File: config.mk
export PLATFORM = asap7
export DESIGN_NAME = mult_div_unit
export DESIGN_NICKNAME = d
export VERILOG_FILES = /design/src/rtl/mips_pkg.sv /design/src/rtl/md_sign_fix.sv /design/src/rtl/mult_div_unit.sv
export SDC_FILE = /design/constraint.sdc
export NUM_CORES = 1
export LEC_CHECK = 0
export ABC_AREA = 1
export BUFFER_PORTS_ARGS = -buffer_cell BUFx2_ASAP7_75t_R
export CAP_MARGIN = 5
export CORE_UTILIZATION = 52
export CORNER = BC
export DETAILED_ROUTE_END_ITERATION = 10
export PLACE_DENSITY = 0.75
export SLEW_MARGIN = 20
export SYNTH_ARGS = -nofsm -noshare
export SYNTH_HDL_FRONTEND = slang
export SYNTH_SLANG_ARGS = --single-unit
File: constraint.sdc
# times in ps, capacitances in fF
create_clock -name clk -period 380 [get_ports clk]
set_input_delay 95 -clock clk [delete_from_list [all_inputs] [get_ports clk]]
set_output_delay 95 -clock clk [all_outputs]
set_load 5 [all_outputs]
File: src/rtl/mips_pkg.sv
// ============================================================================
// Module      : mips_pkg
// Description : Shared opcodes, width default and FSM encoding for the
//               multiply/divide unit.
// Revision    : 1.0 - initial release
// ============================================================================
`default_nettype none

package mips_pkg;

    localparam int WIDTH = 32;

    localparam logic [2:0] MD_OP_MULT  = 3'd0;
    localparam logic [2:0] MD_OP_MULTU = 3'd1;
    localparam logic [2:0] MD_OP_DIV   = 3'd2;
    localparam logic [2:0] MD_OP_DIVU  = 3'd3;
    localparam logic [2:0] MD_OP_MTHI  = 3'd4;
    localparam logic [2:0] MD_OP_MTLO  = 3'd5;

    typedef enum logic [1:0] {
        MD_IDLE = 2'd0,
        MD_RUN  = 2'd1,
        MD_FIX  = 2'd2
    } md_state_e;

endpackage

`default_nettype wire

File: src/rtl/md_sign_fix.sv
// ============================================================================
// Module      : md_sign_fix
// Description : Operand magnitudes on entry; sign correction of the raw
//               product or quotient/remainder on exit.
// Revision    : 1.0 - initial release
// ============================================================================
`default_nettype none

module md_sign_fix #(
    parameter int WIDTH = 32
) (
    input  logic [WIDTH-1:0]   i_src,
    input  logic [WIDTH-1:0]   i_tgt,
    input  logic               i_signed,
    output logic [WIDTH-1:0]   o_src_mag,
    output logic [WIDTH-1:0]   o_tgt_mag,
    input  logic [2*WIDTH-1:0] i_res,
    input  logic               i_is_div,
    input  logic               i_neg_q,
    input  logic               i_neg_r,
    output logic [WIDTH-1:0]   o_hi,
    output logic [WIDTH-1:0]   o_lo
);

    logic [2*WIDTH-1:0] w_prod;

    always_comb begin
        o_src_mag = (i_signed && i_src[WIDTH-1]) ? (~i_src + 1'b1) : i_src;
        o_tgt_mag = (i_signed && i_tgt[WIDTH-1]) ? (~i_tgt + 1'b1) : i_tgt;

        w_prod = i_neg_q ? (~i_res + 1'b1) : i_res;
        if (i_is_div) begin
            // Result layout for divide: remainder in the upper half, quotient in the lower
            o_lo = i_neg_q ? (~i_res[WIDTH-1:0] + 1'b1) : i_res[WIDTH-1:0];
            o_hi = i_neg_r ? (~i_res[2*WIDTH-1:WIDTH] + 1'b1) : i_res[2*WIDTH-1:WIDTH];
        end else begin
            o_lo = w_prod[WIDTH-1:0];
            o_hi = w_prod[2*WIDTH-1:WIDTH];
        end
    end

endmodule

`default_nettype wire

File: src/rtl/mult_div_unit.sv
// ============================================================================
// Module      : mult_div_unit
// Description : Iterative 32-bit multiply/divide with HI/LO registers
//               (shift-add multiply, restoring divide, one bit per cycle).
// Revision    : 1.0 - initial release
// ============================================================================
`default_nettype none

module mult_div_unit
    import mips_pkg::*;
#(
    parameter int WIDTH = mips_pkg::WIDTH,
    parameter int ITER  = WIDTH
) (
    input  logic             clk,
    input  logic             rst_n,
    input  logic             start,
    input  logic [2:0]       op,
    input  logic [WIDTH-1:0] data_src,
    input  logic [WIDTH-1:0] data_tgt,
    output logic             busy,
    output logic             done,
    output logic [WIDTH-1:0] hi,
    output logic [WIDTH-1:0] lo
);

    localparam int CW = $clog2(ITER);

    md_state_e          r_state_q, r_state_d;
    logic [CW-1:0]      r_cnt_q, r_cnt_d;
    logic [2*WIDTH-1:0] r_acc_q, r_acc_d;
    logic [WIDTH-1:0]   r_opd_q, r_opd_d;
    logic [WIDTH-1:0]   r_src_q, r_src_d;
    logic               r_is_div_q, r_is_div_d;
    logic               r_negq_q, r_negq_d;
    logic               r_negr_q, r_negr_d;
    logic               r_div0_q, r_div0_d;
    logic               r_busy_q, r_busy_d;
    logic               r_done_q, r_done_d;
    logic [WIDTH-1:0]   r_hi_q, r_hi_d;
    logic [WIDTH-1:0]   r_lo_q, r_lo_d;

    logic               w_signed;
    logic [WIDTH-1:0]   w_src_mag, w_tgt_mag;
    logic [WIDTH-1:0]   w_fix_hi, w_fix_lo;
    logic [WIDTH:0]     w_sum;
    logic [WIDTH:0]     w_rem_sh;
    logic               w_ge;
    logic [WIDTH-1:0]   w_trial;
    logic [2*WIDTH-1:0] w_mul_next, w_div_next;

    assign w_signed = (op == MD_OP_MULT) || (op == MD_OP_DIV);

    md_sign_fix #(.WIDTH(WIDTH)) u_sign_fix (
        .i_src     (data_src),
        .i_tgt     (data_tgt),
        .i_signed  (w_signed),
        .o_src_mag (w_src_mag),
        .o_tgt_mag (w_tgt_mag),
        .i_res     (r_acc_q),
        .i_is_div  (r_is_div_q),
        .i_neg_q   (r_negq_q),
        .i_neg_r   (r_negr_q),
        .o_hi      (w_fix_hi),
        .o_lo      (w_fix_lo)
    );

    // One iteration of each datapath; RUN picks the one matching the op
    always_comb begin
        w_sum      = {1'b0, r_acc_q[2*WIDTH-1:WIDTH]} + (r_acc_q[0] ? {1'b0, r_opd_q} : '0);
        w_mul_next = {w_sum, r_acc_q[WIDTH-1:1]};

        w_rem_sh   = r_acc_q[2*WIDTH-1:WIDTH-1];
        w_ge       = (w_rem_sh >= {1'b0, r_opd_q});
        w_trial    = w_rem_sh[WIDTH-1:0] - r_opd_q;
        w_div_next = w_ge ? {w_trial, r_acc_q[WIDTH-2:0], 1'b1}
                          : {r_acc_q[2*WIDTH-2:0], 1'b0};
    end

    always_comb begin
        r_state_d  = r_state_q;
        r_cnt_d    = r_cnt_q;
        r_acc_d    = r_acc_q;
        r_opd_d    = r_opd_q;
        r_src_d    = r_src_q;
        r_is_div_d = r_is_div_q;
        r_negq_d   = r_negq_q;
        r_negr_d   = r_negr_q;
        r_div0_d   = r_div0_q;
        r_busy_d   = r_busy_q;
        r_done_d   = 1'b0;
        r_hi_d     = r_hi_q;
        r_lo_d     = r_lo_q;

        case (r_state_q)
            MD_IDLE: begin
                if (start) begin
                    case (op)
                        MD_OP_MULT, MD_OP_MULTU, MD_OP_DIV, MD_OP_DIVU: begin
                            r_state_d  = MD_RUN;
                            r_cnt_d    = '0;
                            r_busy_d   = 1'b1;
                            r_is_div_d = op[1];
                            r_src_d    = data_src;
                            r_negq_d   = w_signed && (data_src[WIDTH-1] ^ data_tgt[WIDTH-1]);
                            r_negr_d   = w_signed && data_src[WIDTH-1];
                            r_div0_d   = op[1] && (data_tgt == '0);
                            if (op[1]) begin
                                r_acc_d = {{WIDTH{1'b0}}, w_src_mag};
                                r_opd_d = w_tgt_mag;
                            end else begin
                                r_acc_d = {{WIDTH{1'b0}}, w_tgt_mag};
                                r_opd_d = w_src_mag;
                            end
                        end
                        MD_OP_MTHI: r_hi_d = data_src;
                        MD_OP_MTLO: r_lo_d = data_src;
                        default: ;
                    endcase
                end
            end
            MD_RUN: begin
                r_acc_d = r_is_div_q ? w_div_next : w_mul_next;
                r_cnt_d = r_cnt_q + 1'b1;
                if (r_cnt_q == CW'(ITER - 1)) begin
                    r_state_d = MD_FIX;
                end
            end
            MD_FIX: begin
                // Divide by zero reports all-ones quotient and the raw dividend
                if (r_div0_q) begin
                    r_hi_d = r_src_q;
                    r_lo_d = '1;
                end else begin
                    r_hi_d = w_fix_hi;
                    r_lo_d = w_fix_lo;
                end
                r_done_d  = 1'b1;
                r_busy_d  = 1'b0;
                r_state_d = MD_IDLE;
            end
            default: r_state_d = MD_IDLE;
        endcase
    end

    always_ff @(posedge clk or negedge rst_n) begin
        if (!rst_n) begin
            r_state_q  <= MD_IDLE;
            r_cnt_q    <= '0;
            r_acc_q    <= '0;
            r_opd_q    <= '0;
            r_src_q    <= '0;
            r_is_div_q <= 1'b0;
            r_negq_q   <= 1'b0;
            r_negr_q   <= 1'b0;
            r_div0_q   <= 1'b0;
            r_busy_q   <= 1'b0;
            r_done_q   <= 1'b0;
            r_hi_q     <= '0;
            r_lo_q     <= '0;
        end else begin
            r_state_q  <= r_state_d;
            r_cnt_q    <= r_cnt_d;
            r_acc_q    <= r_acc_d;
            r_opd_q    <= r_opd_d;
            r_src_q    <= r_src_d;
            r_is_div_q <= r_is_div_d;
            r_negq_q   <= r_negq_d;
            r_negr_q   <= r_negr_d;
            r_div0_q   <= r_div0_d;
            r_busy_q   <= r_busy_d;
            r_done_q   <= r_done_d;
            r_hi_q     <= r_hi_d;
            r_lo_q     <= r_lo_d;
        end
    end

    assign busy = r_busy_q;
    assign done = r_done_q;
    assign hi   = r_hi_q;
    assign lo   = r_lo_q;

endmodule

`default_nettype wire

File: asap7_excerpts/config.mk
# Some lines of asap7/config.mk
# The design's config.mk overrides what is set with ?=.
export DONT_USE_CELLS          = *x1p*_ASAP7* *xp*_ASAP7*
export DONT_USE_CELLS          += SDF* ICG*
export IO_PLACER_H             ?= M4
export IO_PLACER_V             ?= M5
export PLACE_DENSITY ?= 0.60
export MIN_ROUTING_LAYER       ?= M2
export MIN_CLK_ROUTING_LAYER   ?= M4
export MAX_ROUTING_LAYER       ?= M7
File: asap7_excerpts/tech.lef
# Some lines of asap7/lef/asap7_tech_1x_201209.lef
LAYER M1
  TYPE ROUTING ;
  DIRECTION VERTICAL ;
  PITCH 0.036 ;
  WIDTH 0.018 ;
END M1
LAYER M2
  TYPE ROUTING ;
  DIRECTION HORIZONTAL ;
  WIDTH 0.018 ;
  PITCH 0.045 0.036 ;
END M2
LAYER M3
  TYPE ROUTING ;
  DIRECTION VERTICAL ;
  PITCH 0.036 ;
  WIDTH 0.018 ;
END M3
LAYER M4
  TYPE ROUTING ;
  DIRECTION HORIZONTAL ;
  PITCH 0.048 ;
  WIDTH 0.024 ;
END M4
LAYER M5
  TYPE ROUTING ;
  DIRECTION VERTICAL ;
  PITCH 0.048 ;
  WIDTH 0.024 ;
END M5
LAYER M6
  TYPE ROUTING ;
  DIRECTION HORIZONTAL ;
  PITCH 0.064 ;
  WIDTH 0.032 ;
END M6
LAYER M7
  TYPE ROUTING ;
  DIRECTION VERTICAL ;
  PITCH 0.064 ;
  WIDTH 0.032 ;
  TYPE ROUTING ;
  DIRECTION VERTICAL ;
END M7
# Some lines of asap7/lef/asap7sc7p5t_28_R_1x_220121a.lef
SITE asap7sc7p5t
  CLASS CORE ;
  SIZE 0.054 BY 0.270 ;
END asap7sc7p5t
File: asap7_excerpts/setRC.tcl
# Some lines of asap7/setRC.tcl
# Resistance in kohm and capacitance in fF, per um of wire. Final timing uses extracted values instead.
set_layer_rc -layer M2 -resistance 4.62311E-02 -capacitance 1.84542E-01
set_layer_rc -layer M3 -resistance 3.63251E-02 -capacitance 1.53955E-01
set_layer_rc -layer M4 -resistance 2.03083E-02 -capacitance 1.89434E-01
set_layer_rc -layer M5 -resistance 1.93005E-02 -capacitance 1.71593E-01
set_layer_rc -layer M6 -resistance 1.18619E-02 -capacitance 1.76146E-01
set_layer_rc -layer M7 -resistance 1.25311E-02 -capacitance 1.47030E-01
set_wire_rc -signal -resistance 3.23151E-02 -capacitance 1.73323E-01
set_wire_rc -clock -resistance 5.13971E-02 -capacitance 1.44549E-01
File: asap7_excerpts/cells.lib
/* Parts of the Liberty data used for synthesis and timing (excerpt, values as in the source).
   Cells: for some kinds of gate, the type with the most total area after synthesis of the first
   run. It also covers part of the worst setup path after layout of the first run. Delay tables are
   given for some arcs of that path. Units and nominal conditions, the same in each file, are given
   once. Everything else is left out. */
/* asap7/lib/NLDM/asap7sc7p5t_AO_RVT_FF_nldm_211120.lib.gz */
library (asap7sc7p5t_AO_RVT_FF_nldm_211120) {
  delay_model : table_lookup;
  capacitive_load_unit (1,ff);
  leakage_power_unit : "1pW";
  time_unit : "1ps";
  voltage_unit : "1V";
  nom_temperature : 0;
  nom_voltage : 0.77;
  operating_conditions (PVT_0P77V_0C) {
    process : 1;
    temperature : 0;
    voltage : 0.77;
  }
  cell (AO21x1_ASAP7_75t_R) {
    area : 0.08748;
    leakage_power () {
      value : 82.0151;
    }
    pin (Y) {
      direction : output;
      function : "(A1 * A2) + (B)";
    }
    pin (A1) {
      direction : input;
      capacitance : 0.620008;
    }
    pin (A2) {
      direction : input;
      capacitance : 0.634173;
    }
    pin (B) {
      direction : input;
      capacitance : 0.634463;
    }
  }
}
/* asap7/lib/NLDM/asap7sc7p5t_INVBUF_RVT_FF_nldm_220122.lib.gz */
library (asap7sc7p5t_INVBUF_RVT_FF_nldm_211120) {
  lu_table_template (delay_template_7x7_x1) {
    variable_1 : input_net_transition;
    variable_2 : total_output_net_capacitance;
  }
  cell (BUFx6f_ASAP7_75t_R) {
    area : 0.1458;
    pin (Y) {
      direction : output;
      function : "A";
      timing () {
        related_pin : "A";
        timing_sense : positive_unate;
        timing_type : combinational;
        cell_fall (delay_template_7x7_x1) {
          index_1 ("5, 10, 20, 40, 80, 160, 320");
          index_2 ("2.88, 5.76, 11.52, 23.04, 46.08, 92.16, 184.32");
          values ( \
            "11.6621, 13.293, 16.0337, 20.8956, 30.1405, 48.369, 84.7359", \
            "13.3651, 14.9841, 17.745, 22.5971, 31.841, 50.0699, 86.4332", \
            "16.4406, 18.0847, 20.795, 25.6444, 34.9128, 53.1437, 89.5148", \
            "20.8547, 22.59, 25.426, 30.38, 39.6808, 57.9089, 94.2168", \
            "27.0463, 28.9333, 31.9833, 37.1106, 46.4456, 64.7215, 101.006", \
            "35.7222, 37.8226, 41.1084, 46.4533, 55.8543, 74.0139, 110.301", \
            "48.2373, 50.5824, 54.2681, 60.1279, 69.7688, 87.9994, 124.265" \
          );
        }
      }
    }
    pin (A) {
      direction : input;
      capacitance : 1.33316;
    }
  }
}
/* asap7/lib/NLDM/asap7sc7p5t_OA_RVT_FF_nldm_211120.lib.gz */
library (asap7sc7p5t_OA_RVT_FF_nldm_211120) {
  cell (OAI21x1_ASAP7_75t_R) {
    area : 0.11664;
    leakage_power () {
      value : 91.5746;
    }
    pin (Y) {
      direction : output;
      function : "(!A1 * !A2) + (!B)";
    }
    pin (A1) {
      direction : input;
      capacitance : 1.23921;
    }
    pin (A2) {
      direction : input;
      capacitance : 1.07892;
    }
    pin (B) {
      direction : input;
      capacitance : 1.37889;
    }
  }
}
/* asap7/lib/NLDM/asap7sc7p5t_SIMPLE_RVT_FF_nldm_211120.lib.gz */
library (asap7sc7p5t_SIMPLE_RVT_FF_nldm_250407) {
  lu_table_template (delay_template_7x7) {
    variable_1 : input_net_transition;
    variable_2 : total_output_net_capacitance;
  }
  cell (NAND2x1_ASAP7_75t_R) {
    area : 0.08748;
    pin (Y) {
      direction : output;
      function : "(!A) + (!B)";
      timing () {
        related_pin : "A";
        timing_sense : negative_unate;
        timing_type : combinational;
        cell_rise (delay_template_7x7) {
          index_1 ("5, 10, 20, 40, 80, 160, 320");
          index_2 ("0.72, 1.44, 2.88, 5.76, 11.52, 23.04, 46.08");
          values ( \
            "7.75494, 9.7572, 13.6493, 21.2951, 36.4812, 66.7706, 127.311", \
            "9.39398, 11.4082, 15.3268, 23.0008, 38.2052, 68.507, 129.047", \
            "12.2943, 14.6909, 18.764, 26.4519, 41.6977, 72.0438, 132.584", \
            "16.4925, 19.5726, 24.8797, 33.49, 48.736, 79.0879, 139.679", \
            "22.6271, 26.6672, 33.6571, 44.9163, 62.784, 93.2773, 153.858", \
            "31.9254, 37.2873, 46.4897, 61.2265, 84.8613, 121.191, 182.38", \
            "47.13, 54.009, 65.6682, 85.2453, 116.418, 164.373, 238.201" \
          );
        }
      }
    }
    pin (A) {
      direction : input;
      capacitance : 1.07898;
    }
    pin (B) {
      direction : input;
      capacitance : 1.08055;
    }
  }
  cell (NOR2x1_ASAP7_75t_R) {
    area : 0.08748;
    cell_leakage_power : 45.8729;
    leakage_power () {
      value : 45.8729;
    }
    pin (Y) {
      direction : output;
      function : "(!A * !B)";
    }
    pin (A) {
      direction : input;
      capacitance : 1.08944;
    }
    pin (B) {
      direction : input;
      capacitance : 1.10419;
    }
  }
}
/* asap7/lib/NLDM/asap7sc7p5t_SEQ_RVT_FF_nldm_220123.lib */
library (asap7sc7p5t_SEQ_RVT_FF_nldm_220123) {
  cell (DFFASRHQNx1_ASAP7_75t_R) {
    area : 0.37908;
    leakage_power () {
      value : 190.671;
    }
    pin (QN) {
      direction : output;
      function : "IQN";
    }
    pin (CLK) {
      direction : input;
      capacitance : 0.503152;
    }
    pin (D) {
      direction : input;
      capacitance : 0.623429;
    }
    pin (RESETN) {
      direction : input;
      capacitance : 0.802909;
    }
    pin (SETN) {
      direction : input;
      capacitance : 1.16446;
    }
    ff (IQN,IQNN) {
      clear : "!SETN";
      clocked_on : "CLK";
      next_state : "!D";
      preset : "!RESETN";
    }
  }
}
# Yosys cells after proc, flatten, opt, wreduce, memory -nomap -nowiden
# Cells that the tools add are included.
# word_totals
regBits	205
in_bits	70
out_inout_bits	66
wordCells	92
# classes
add_sub_neg	8
order_cmp	1
n_eq_ne	13
n_mux	34
n_bitwise	6
n_reduce_logical	17
# ops
operator	count
two-way mux 32 bit	15
two-way mux 64 bit	5
adder 32 x 1 -> 32 bit (second input constant)	4
inverter 32 bit	4
one-hot mux 32 bit (2 select lines)	2
one-hot mux 64 bit (2 select lines)	1
adder 64 x 1 -> 64 bit (second input constant)	1
inverter 64 bit	1
adder 32 x 32 -> 33 bit	1
greater-or-equal comparator 33 x 32 -> 1 bit	1
zero test 32 bit	1
subtractor 32 bit	1
AND reduction 3 bit	6
two-way mux 5 bit	2
one-hot mux 5 bit (2 select lines)	1
== test 3 x 2 -> 1 bit (second input constant)	2
== test 3 bit (second input constant)	2
two-way mux 2 bit	3
inequality test 2 x 1 -> 1 bit (second input constant)	3
adder 5 x 1 -> 5 bit (second input constant)	1
== test 5 bit (second input constant)	1
logical AND 1 bit	4
inequality test 2 bit (second input constant)	2
one-hot mux 2 bit (2 select lines)	1
11 further kinds	14

# Longest topological paths before layout
# Gate-level depths: netlist of the first run.
# depth
ltp_word	8
mapped_depth	17
ltp_nobuf	15

# Cells and area by module
# A second synthesis of the first run with hierarchy kept.
# hier_totals
cells_unflattened	3170
hier_area_um2	356.350
# by_module_without_submodules
mod	instances	cells_per_inst	area_each_um2	seq_area_each_um2
mult_div_unit	1	2401	276.641	77.711
md_sign_fix	1	769	79.709	0.000

# Worst setup path before layout of the first run
# OpenSTA, ideal clock, no wires.
# synth_path
path_type	in2reg
startpoint	in data_src[0]
endpoint	reg r_acc_q[23]
setup_time_ps	14.9
arrival_ps	296.6
required_time_ps	365.1
setup_slack_ps	68.4
path_stages	11
path_buffers	1
cell_sequence	BUFx2 > NOR2x1 > NAND3x1 > NOR3x1 > NAND3x1 > NOR2x1 > AO21x1 > XOR2x2 > OA21x2 > NAND2x1 > AOI21x1
# synth_between
elab_chain_cells	7
# synth_lines
item	line	rtl
start, declared	mult_div_unit.sv:19	input logic [WIDTH-1:0] data_src,
inverter 32 bit	md_sign_fix.sv:28	o_src_mag = (i_signed && i_src[WIDTH-1]) ? (~i_src + 1'b1) : i_src;
adder 32 x 1 -> 32 bit	md_sign_fix.sv:28	
two-way mux 32 bit	md_sign_fix.sv:28	
two-way mux 32 bit	mult_div_unit.sv:108	if (op[1]) begin
two-way mux 64 bit	mult_div_unit.sv:98	case (op)
two-way mux 64 bit	mult_div_unit.sv:97	if (start) begin
one-hot mux 64 bit (2 select lines)	mult_div_unit.sv:95	case (r_state_q)
end signal, assigned	mult_div_unit.sv:164	r_acc_q <= r_acc_d;
end, declared	mult_div_unit.sv:31	logic [2*WIDTH-1:0] r_acc_q, r_acc_d;
# Every way passes these cells. The select of a mux whose other input is x is not followed.
# A chain may end at the register's enable or synchronous reset.

# Worst setup path in the final report of the first run
# layout_path
startpoint	reg r_acc_q[0]
endpoint	reg r_acc_q[58]
# layout_between
elab_chain_cells	4
# layout_lines
item	line	rtl
two-way mux 32 bit	mult_div_unit.sv:70	w_sum = {1'b0, r_acc_q[2*WIDTH-1:WIDTH]} + (r_acc_q[0] ? {1'b0, r_opd_q} : '0);
adder 32 x 32 -> 33 bit	mult_div_unit.sv:70	
two-way mux 64 bit	mult_div_unit.sv:123	r_acc_d = r_is_div_q ? w_div_next : w_mul_next;
one-hot mux 64 bit (2 select lines)	mult_div_unit.sv:95	
# Every way passes these cells.

# Use of the excerpt's cells after synthesis of the first run
# synth_cells_by_type
cell_type	count	area_um2
DFFASRHQNx1	205	77.711
NOR2x1	345	30.181
AO21x1	331	28.956
OAI21x1	231	26.944
NAND2x1	299	26.157
BUFx6f	11	1.604
other types (38)	1622	152.390
all cells	3044	343.942

# Cell delays on the worst setup path of the routed design of the first run
# Extracted parasitics: loads include the wires, and delays are computed at the effective capacitance, not at the whole load.
# layout_launch
path_type	reg2reg
launch_clk_at_ps	63.8
# layout_path_arcs
cell_type	pins	edge_in_out	input_wire_delay_ps	in_slew_ps	fanout	load_fF	arc_delay_ps	out_arrival_ps
DFFASRHQNx1	CLK->QN	rise->fall	0.0	15.5	6	6.86	62.3	126.1
BUFx6f	A->Y	fall->fall	0.3	47.2	33	49.67	27.3	153.7
NOR2x1	B->Y	fall->rise	40.3	129.8	2	1.91	25.7	219.8
AND2x2	A->Y	rise->rise	0.2	35.7	3	4.99	24.9	244.8
NOR2x2	B->Y	rise->fall	0.6	20.1	4	4.97	14.4	259.8
NAND2x1	A->Y	fall->rise	0.3	20.8	3	3.07	19.4	279.5
NOR2x1	A->Y	rise->fall	0.2	27.1	3	3.67	20.5	300.2
NAND2x1	A->Y	fall->rise	0.5	26.3	3	3.49	22.3	322.9
NOR2x1	A->Y	rise->fall	0.3	29.0	1	1.43	14.7	337.9
OAI21x1	B->Y	fall->rise	0.1	15.9	2	2.59	10.2	348.2
INVx1	A->Y	rise->fall	0.4	25.4	1	1.14	9.7	358.3
OAI21x1	A2->Y	fall->rise	0.1	11.7	1	1.17	10.3	368.7
AOI21x1	A2->Y	rise->fall	0.1	13.7	1	2.03	10.2	379.0
AOI21x1	B->Y	fall->rise	0.4	26.5	1	1.81	16.2	395.7
OAI21x1	A2->Y	rise->fall	0.3	19.9	1	0.74	8.4	404.4
# layout_capture
arrival_ps	404.4
required_time_ps	438.0
setup_slack_ps	33.5

==> results of run 1 <==
==> layout make-up <==
cell class / count / area [sq um]
Clock inverter: 4 / 0.365
Clock buffer: 17 / 4.39
Multi-Input combinational cell: 2189 / 230
Tap cell: 236 / 6.88
Inverter: 481 / 21.6
Tie cell: 205 / 8.97
Timing Repair Buffer: 194 / 15.7
Fill cell: 3804 / 285
Sequential cell: 205 / 77.7
==> flip-flops by register name (all words and copies together) (netlist names) <==
| signal | count |
|---|---|
| r_cnt_q | 5 |
| r_opd_q | 32 |
| r_src_q | 32 |
| r_acc_q | 64 |
| r_negq_q | 1 |
| r_is_div_q | 1 |
| busy | 1 |
| r_negr_q | 1 |
| done | 1 |
| r_state_q | 2 |
| r_div0_q | 1 |
| lo | 32 |
| hi | 32 |
==> cells by family after synthesis <==
family,synth area share (%)
AOI/OAI and AO/OA,30.1
xor gates and xnor gates,7.72
adders and majority gates,0.233
buffers and inverters,10.4
DFF,22.6
other,0.0127
and+or+nand+nor,28.9
==> critical path, stage by stage, from the launching register on <==
cell and delay (ps):
DFFASRHQNx1 62, BUFx6f 27, NOR2x1 26, AND2x2 25, NOR2x2 14, NAND2x1 19, NOR2x1 20, NAND2x1 22
NOR2x1 15, OAI21x1 10, INVx1 10, OAI21x1 10, AOI21x1 10, AOI21x1 16, OAI21x1 8
==> worst paths after layout <==
check | start | to | cells after the start
min in group asynchronous | rst_n | lo[19] | 1
hold reg to reg | lo[11] | lo[11] | 1
max in group asynchronous | rst_n | r_opd_q[5] | 2
hold / removal | lo[11] | lo[11] | 1
setup reg to reg | r_acc_q[0] | r_acc_q[58] | 14
setup / recovery | r_acc_q[0] | r_acc_q[58] | 14
==> metrics by stage <==
step / total power [uW] / hold slack [ps]
2_1_floorplan: 9020 / 36.9
3_3_place_gp: 9920 / 38.2
3_5_place_dp: 9970 / 38.1
4_1_cts: 10600 / 38.4
5_1_grt: 11000 / 39.5
6_report: 10700 / 38.3
==> cell usage in the layout (no fill, tap or decap), drive strengths merged <==
master,instances
OAI21,231
XNOR2,28
AO32,4
AO22,19
TIEHI,205
AND3,127
FA,2
AOI21,210
NOR3,18
INV,485
NAND3,40
NAND2,316
XOR2,137
AND2,138
AND4,20
NOR2,368
OR3,8
OR2,8
OAI22,6
AOI211,4
BUF,211
OR4,8
AND5,2
OA21,106
OA22,2
AOI22,16
OR5,1
AO221,36
DFFASRHQN,205
MAJ,3
AO21,331
==> layer usage <==
layer  routed length, microns  track usage [%]  vias to the layer above
M7                          0                0                        -
M6                         39                0                        2
M5                        197             1.55                       19
M4                       1770             6.77                      214
M3                       4580             29.3                     2566
M2                       3300             36.4                    15251
M1                          -                -                    10109
==> power by group <==
| group | internal (uW) | leakage [uW] | switching (uW) |
|---|---|---|---|
| registers | 1430 | 0.0240 | 587 |
| clock network | 327 | 0.00457 | 316 |
| logic | 3350 | 0.179 | 4700 |
==> impl_results.md, run 1 <==
* Fraction of layout cells with a size suffix above 1 at 21.4%
* Final net count at 3,361
* Final instance area at 366 sq um
* # setup viols final at 0
* Wire per inst at 2.80 microns
* Antenna Nets Post-Route at 0
* CP endpoint kind: register
* Post-CTS Resized at 0
* Area growth from synthesis to layout at 6.42%
* Syn Std Cell Area at 344 sq um
* Synth Register Bits at 205
* Relative slew slack at 18.7%
* Io pins at 136
* Global-route wire length before repair at 14,300 microns
* R2R setup slack at 34 ps
* Commonest cells post-synth: 451 x INVx1, 345 x NOR2x1, 331 x AO21x1
* Async SR Flop Fraction at 100%
* Worst EP required at 438 ps
* RSZ-0062 raised after global routing: no
* WP data arrival at 404 ps
* CTS tree: built
* # diodes at 0
* Placed Area at 361 sq um
* Synth top area share at 22.6%
* Synth area leaders: DFFASRHQNx1 23%, NOR2x1 8.8%, AO21x1 8.4%
* Max Buffers Root-to-Sink at 3
* Max_cap viols at 0
* Core area at 651 sq um
* Pins Over Slew Limit at 0
* Post-Route WL at 9890 microns
* Std-Cell Rows at 94
* Root Driver: BUFx8
* Drt drc at 0
* Initial core utilization at 52.8%
* Power Density at 29,300 mW/mm^2
* Hold-fix buffers, CTS at 0
* Status: completed
* Placer Congestion at 0.669
* Avg Synthesized Cell Area at 0.113 sq um
* DRT iter0 DRCs at 603
* Hold Path Class: register to register
* Die ar. at 768 sq um
* Postcts setup bufs at 0
* IO Port Bufs at 135
* Post-synth cell types at 44
* Post-route insts no fill at 3,531
* Leak Pwr at 0.207 uW
* CP Class: register to register
* Main flop type after synthesis: DFFASRHQNx1
* VDD IR-drop max at 10.7 mV
* Dpl hpwl at 7990 microns
* Max Clock Freq at 2.89 GHz
* Warnings, synthesis at 1
* Setup WS post-layout at 33.5 ps
* Clock skew at 6.96 ps
* GRT Resource Usage Total at 15.1%
* Die Span X at 27.7 microns
* Via count at 28,161
* Worst-Skew Late Latency at 66 ps
* Core Util, Final at 56.2%
* Grt ovf at 0
* CP max FO at 33
* Setup WS pre-CTS at 47.6 ps
* Startpoint Class: register
* Biggest area consumer among synthesized cells: DFFASRHQNx1
* Hold Fails Final Rpt at 0
* Reg clk slew, reported paths at 16 ps
* Seq/Total Area, Yosys at 22.6%
* Tightest Pin Transition at 260 ps
* Routed vias/inst at 7.98
* Final period util at 91.2%
* Vias in the first global route at 23,546
* Inst Count DP at 3,510
* Largest net degree at the start of global routing at 70
* H-tree levels at 1
* Cell with the most instances after synthesis: INVx1
* Sink Count at 205
* DR pass1 iterations at 5
* TritonCTS buffer count at 13
* Setup TNS at 0 ps
* Synthesized instance count at 3,044
* Final worst path period need at 346 ps
* Chip Height at 27.7 microns
No activity file was read; power rests on OpenSTA's default activity.
==> run 2, diff against run 1 <==
--- a/config.mk
+++ b/config.mk
@@ -9,3 +9,3 @@
 export BUFFER_PORTS_ARGS = -buffer_cell BUFx2_ASAP7_75t_R
-export CAP_MARGIN = 5
+export CAP_MARGIN = 10
 export CORE_UTILIZATION = 52
==> constraint.sdc (replaced) <==
# times in ps, capacitances in fF
create_clock -name clk -period 380 [get_ports clk]
set_input_delay 38 -clock clk [delete_from_list [all_inputs] [get_ports clk]]
set_output_delay 38 -clock clk [all_outputs]
set_load 5 [all_outputs]
==> run 2 against run 1 <==
Net effect:
- die area unchanged
- core utilization increased by 0.10 points
- flip-flop and latch count unchanged
- design area increased by 0.18%
- first-iteration DRC count increased by 1.2%
- power decreased by 0.28%
- final cell count increased by 0.28%
- largest cell class unchanged
- critical path depth decreased by 2
- non-clock buffer count increased by 10
- worst setup slack got worse by 7.7 ps
- register-to-register slack got worse by 8 ps
==> impl_results.md, run 2 (synthesis gave the netlist of run 1 again) <==
* Status: completed
* Hold depth at 3
* Global-route wire length before repair at 14,300 microns
* Pins Over Slew Limit at 0
* Largest net degree at the start of global routing at 73
* Relative slew slack at 23.7%
* GRT Resource Usage Total at 15.0%
* Post-route insts no fill at 3,541
* Setup WS pre-CTS at 54.4 ps
* DRT iter0 DRCs at 610
* Post-Route WL at 9840 microns
* R2R setup slack at 26 ps
* Io pins at 136
* Reg2Reg Capture Point: r_acc_q[60]
* Power Density at 29,100 mW/mm^2
* Worst EP required at 429 ps
* Dpl hpwl at 7920 microns
* Final instance area at 367 sq um
* RSZ-0062 raised after global routing: no
* # diodes at 0
* Commonest cells after routing, fill and taps aside: 448 x INVx1, 344 x NOR2x1, 330 x AO21x1
* Initial core utilization at 52.8%
* H-tree levels at 1
* CTS tree: built
* Final worst path period need at 354 ps
* CP max FO at 37
* Post-CTS Resized at 0
* TritonCTS buffer count at 13
* DR pass1 iterations at 4
* Std-Cell Rows at 94
* VDD IR-drop max at 11.4 mV
* Antenna Nets Post-Route at 0
* Placer Congestion at 0.660
* Max Clock Freq at 2.82 GHz
* Setup TNS at 0 ps
* Core area at 651 sq um
* Worst-Skew Late Latency at 65 ps
* Filler instances at 3,753
* Root Driver: BUFx8
* Placed Area at 360 sq um
* Drt drc at 0
* CP endpoint kind: register
* Worst reg2reg path depth at 12
* Hold Path Class: primary input to register
* Fraction of layout cells with a size suffix above 1 at 21.6%
* Hold Fails Final Rpt at 0
* Wire per inst at 2.78 microns
* Via count at 27,873
* Inst Count DP at 3,500
* Hold path endpoint: r_src_q[17]
* Final period util at 93.2%
* # setup viols final at 0
* Tightest Pin Transition at 244 ps
* Clock skew at 7.46 ps
* IO Port Bufs at 135
* Max Buffers Root-to-Sink at 3
* Final net count at 3,371
* WP data arrival at 404 ps
* Area growth from synthesis to layout at 6.61%
* Chip Height at 27.7 microns
* Sink Count at 205
* Die ar. at 768 sq um
* Routed vias/inst at 7.87
* Top reg by flops: r_acc_q
* Max FFs per register at 64
* Vias in the first global route at 23,938
* Worst flop-to-flop path startpoint: r_acc_q[47]
* Commonest non-fill, non-tap cell in the layout: INVx1
* Leak Pwr at 0.207 uW
* Die Span X at 27.7 microns
* Startpoint Class: register
* Reg clk slew, reported paths at 20 ps
* Grt ovf at 0
* Hold WS at 2.10 ps
* Max_cap viols at 0
* Setup WS post-layout at 25.8 ps
* CP Class: register to register
* Hold Crit Start: data_src[17]
## run 2: how the worst max path moves through the flow
stage / start / endpoint / slack (ps) / depth (start not counted)
after global routing: r_acc_q[42] / r_acc_q[60] / 35 / 12
after global placement: r_acc_q[0] / r_acc_q[57] / 59 / 14
final: r_acc_q[47] / r_acc_q[60] / 26 / 12
after floorplan: r_acc_q[0] / r_acc_q[59] / 79 / 16
after CTS: r_acc_q[0] / r_acc_q[62] / 51 / 15
after detailed placement: r_acc_q[0] / r_acc_q[59] / 54 / 15
## run 2: worst max-delay path, cell delays in order (launching register included)
cell	delay, ps
DFFASRHQNx1	69
XOR2x2	46
NOR2x1	18
NAND2x2	17
NOR2x2	13
NAND2x1	11
AOI21x1	12
OAI21x1	19
NAND2x2	17
BUFx6f	24
NAND3x1	35
AOI21x1	13
OAI21x1	10
## run 2: layer usage
metal / GRT usage, % / up-vias / routed length, microns
M7: 0 / - / 0
M6: 0 / 0 / 3
M5: 1.83 / 8 / 207
M4: 6.71 / 182 / 1750
M3: 29.6 / 2465 / 4640
M2: 35.3 / 15091 / 3230
M1: - / 10127 / -
## run 2: area by class of cell
cell class | instances | area (sq um) | area share (%)
tie | 205 | 8.97 | 2.45
multi-input combinational | 2189 | 230 | 62.8
tap | 236 | 6.88 | 1.88
sequential | 205 | 77.7 | 21.2
inverter | 481 | 21.6 | 5.89
clock inverter | 4 | 0.656 | 0.179
timing repair buffer | 204 | 16.1 | 4.40
clock buffer | 17 | 4.29 | 1.17
## run 2: through the flow
step / util, % / total power, uW
2_1_floorplan: - / 9020
3_3_place_gp: 55.3 / 9910
3_5_place_dp: 55.3 / 9950
4_1_cts: 56.3 / 10600
5_1_grt: 56.3 / 11000
6_report: 56.3 / 10700
## run 2: what timing repair did
action	CTS	global route
hold buffers	18	2
hold endpoints to repair	67	2
setup buffers	0	0
## run 2: power by group
part	total [uW]	switching [uW]	leakage, uW	internal (uW)
clock	644	322	0.00455	321
sequential	2010	578	0.0240	1430
combinational	8040	4700	0.179	3330
==> run 3, diff against run 2 <==
Settings changed: CORE_MARGIN from default to 1.5, REMOVE_ABC_BUFFERS from default to 1.
==> run 3 against run 2 <==
Net effect:
- critical path depth unchanged
- clock power down 1%
- clock skew up 0.89 ps
- worst setup slack better by 13 ps
- critical path type unchanged
- largest cell class unchanged
- largest power group unchanged
- highest routed layer unchanged
==> impl_results.md, run 3 (synthesis gave the netlist of run 1 again) <==
* Postcts setup bufs at 0
* Largest net degree at the start of global routing at 81
* Reg clk slew, reported paths at 21 ps
* Worst Path Buf+Inv at 2
* Top reg by flops: r_acc_q
* Worst path top cell family by delay: compound AO/OA/AOI/OAI gates
* Total Power at 10,700 uW
* Final net count at 3,386
* Dpl hpwl at 7580 microns
* DR pass1 iterations at 4
* Max Buffers Root-to-Sink at 3
* Worst Setup SP: r_acc_q[40]
* H-tree levels at 1
* Status: completed
* Post-route insts no fill at 3,554
* Tightest Pin Transition at 195 ps
* CTS tree: built
* WP data arrival at 388 ps
* Core area at 652 sq um
* Max FFs per register at 64
* Std-Cell Rows at 94
* Critical path's most frequent cell: OAI21x1
* Die Span X at 28.7 microns
* Power Density at 29,000 mW/mm^2
* Crit-path slowest cell: DFFASRHQNx1
* IO Port Bufs at 135
* Drt drc at 0
* Antenna Nets Post-Route at 0
* Max Clock Freq at 2.93 GHz
* CP Class: register to register
* Post-Route WL at 9560 microns
* VDD IR-drop max at 10.1 mV
* Routed vias/inst at 7.78
* Worst-Skew Late Latency at 67 ps
* Area growth from synthesis to layout at 6.91%
* Pins Over Slew Limit at 0
* Clock skew at 8.36 ps
* Wire per inst at 2.69 microns
* # setup viols final at 0
* Area of the multi-input gates at 230 sq um
* Setup WS post-layout at 39.1 ps
* Hold Fails Final Rpt at 0
* Hold Crit Start: data_src[21]
* Die ar. at 825 sq um
* CP cell instances: INVx1, NAND2x1, AO21x1, OAI21x1, AOI21x1, OAI21x1, OAI21x1, NAND2x2, BUFx6f, OA21x2, AOI21x1, OAI21x1
* Commonest non-fill, non-tap cell in the layout: INVx1
* CP max stage delay at 68 ps
* Io pins at 136
* Sink Count at 205
* Root Driver: BUFx8
* CP endpoint kind: register
* DRT iter0 DRCs at 554
* TritonCTS buffer count at 13
* Placer Congestion at 0.656
* Via count at 27,655
* # diodes at 0
* Global-route wire length before repair at 14,000 microns
* Worst flop-to-flop path startpoint: r_acc_q[40]
* Inst Count DP at 3,505
* Grt ovf at 0
* Hold Path Class: primary input to register
* Setup WS pre-CTS at 61.2 ps
* Commonest cells after routing, fill and taps aside: 448 x INVx1, 344 x NOR2x1, 330 x AO21x1
* Leak Pwr at 0.208 uW
* Filler instances at 3,702
* Max_cap viols at 0
* Chip Height at 28.7 microns
* GRT Resource Usage Total at 13.4%
* CP max FO at 29
* Relative slew slack at 39.1%
* RSZ-0062 raised after global routing: no
* Final period util at 89.7%
* Initial core utilization at 52.7%
* Fraction of layout cells with a size suffix above 1 at 21.9%
* FF+latch area at 77.7 sq um
* Worst EP required at 427 ps
* Vias in the first global route at 23,773
* Final worst path period need at 341 ps
* Startpoint Class: register
run 3: cell types whose count changed in the layout (fill, tap and decap cells not counted):
cell,delta
INVx8,+1
CKINVDCx6p67,-1
BUFx3,+2
BUFx6f,+3
BUFx2,+9
INVx5,-2
BUFx8,+1
run 3: cell type report:
cell class                      count  area share [%]
Multi-Input combinational cell   2189            62.7
Sequential cell                   205            21.1
Inverter                          481            5.88
Timing Repair Buffer              219            4.75
Tie cell                          205            2.44
Tap cell                          236            1.87
Clock buffer                       17            1.19
Clock inverter                      2          0.0674
run 3: worst paths after layout:
check	slack, ps	cells after the start	endpoint
setup / recovery	39	12	r_acc_q[59]
hold / removal	1	3	r_src_q[21]
setup reg to reg	39	12	r_acc_q[59]
hold reg to reg	38	1	lo[11]
max in group asynchronous	259	3	lo[2]
min in group asynchronous	7	2	lo[28]
run 3: worst reg2reg max path, delay by kind of cell (launching register included):
family	cells	stage delay, ps
buffers and inverters	2	66
and+or+nand+nor	2	42
DFF	1	68
AOI/OAI and AO/OA	8	148
run 3: power by group:
group	internal, uW	leakage (uW)	total, uW	switching (uW)
Combinational	3340	0.180	8050	4710
Clock	326	0.00451	635	310
Sequential	1430	0.0240	2000	566
run 3: repair_timing:
item / CTS / global route
gates resized for setup: 0 / 0
endpoints found under the hold margin: 27 / 5
setup endpoints to repair: 0 / 0
hold buffers: 26 / 4
run 3: stage by stage:
| stage | area [sq um] | hold slack (ps) | utilization, % | setup TNS, ps |
|---|---|---|---|---|
| floorplan | 339 | 21.1 | - | -19531 |
| global placement | 361 | 38.0 | 55.3 | 0 |
| detailed placement | 361 | 38.7 | 55.3 | 0 |
| CTS | 367 | 0.0598 | 56.3 | 0 |
| global route | 368 | 0.129 | 56.4 | 0 |
| finish | 368 | 1.02 | 56.4 | 0 |
run 3: metal layers:
metal	track usage (%)	part of all wire [%]	up-vias	wire length, microns
M1	-	-	10157	-
M2	32.5	33	14997	3190
M3	27.1	48	2354	4610
M4	4.32	16	141	1560
M5	1.52	2.0	6	190
M6	0	0.12	0	11
M7	0	0	-	0
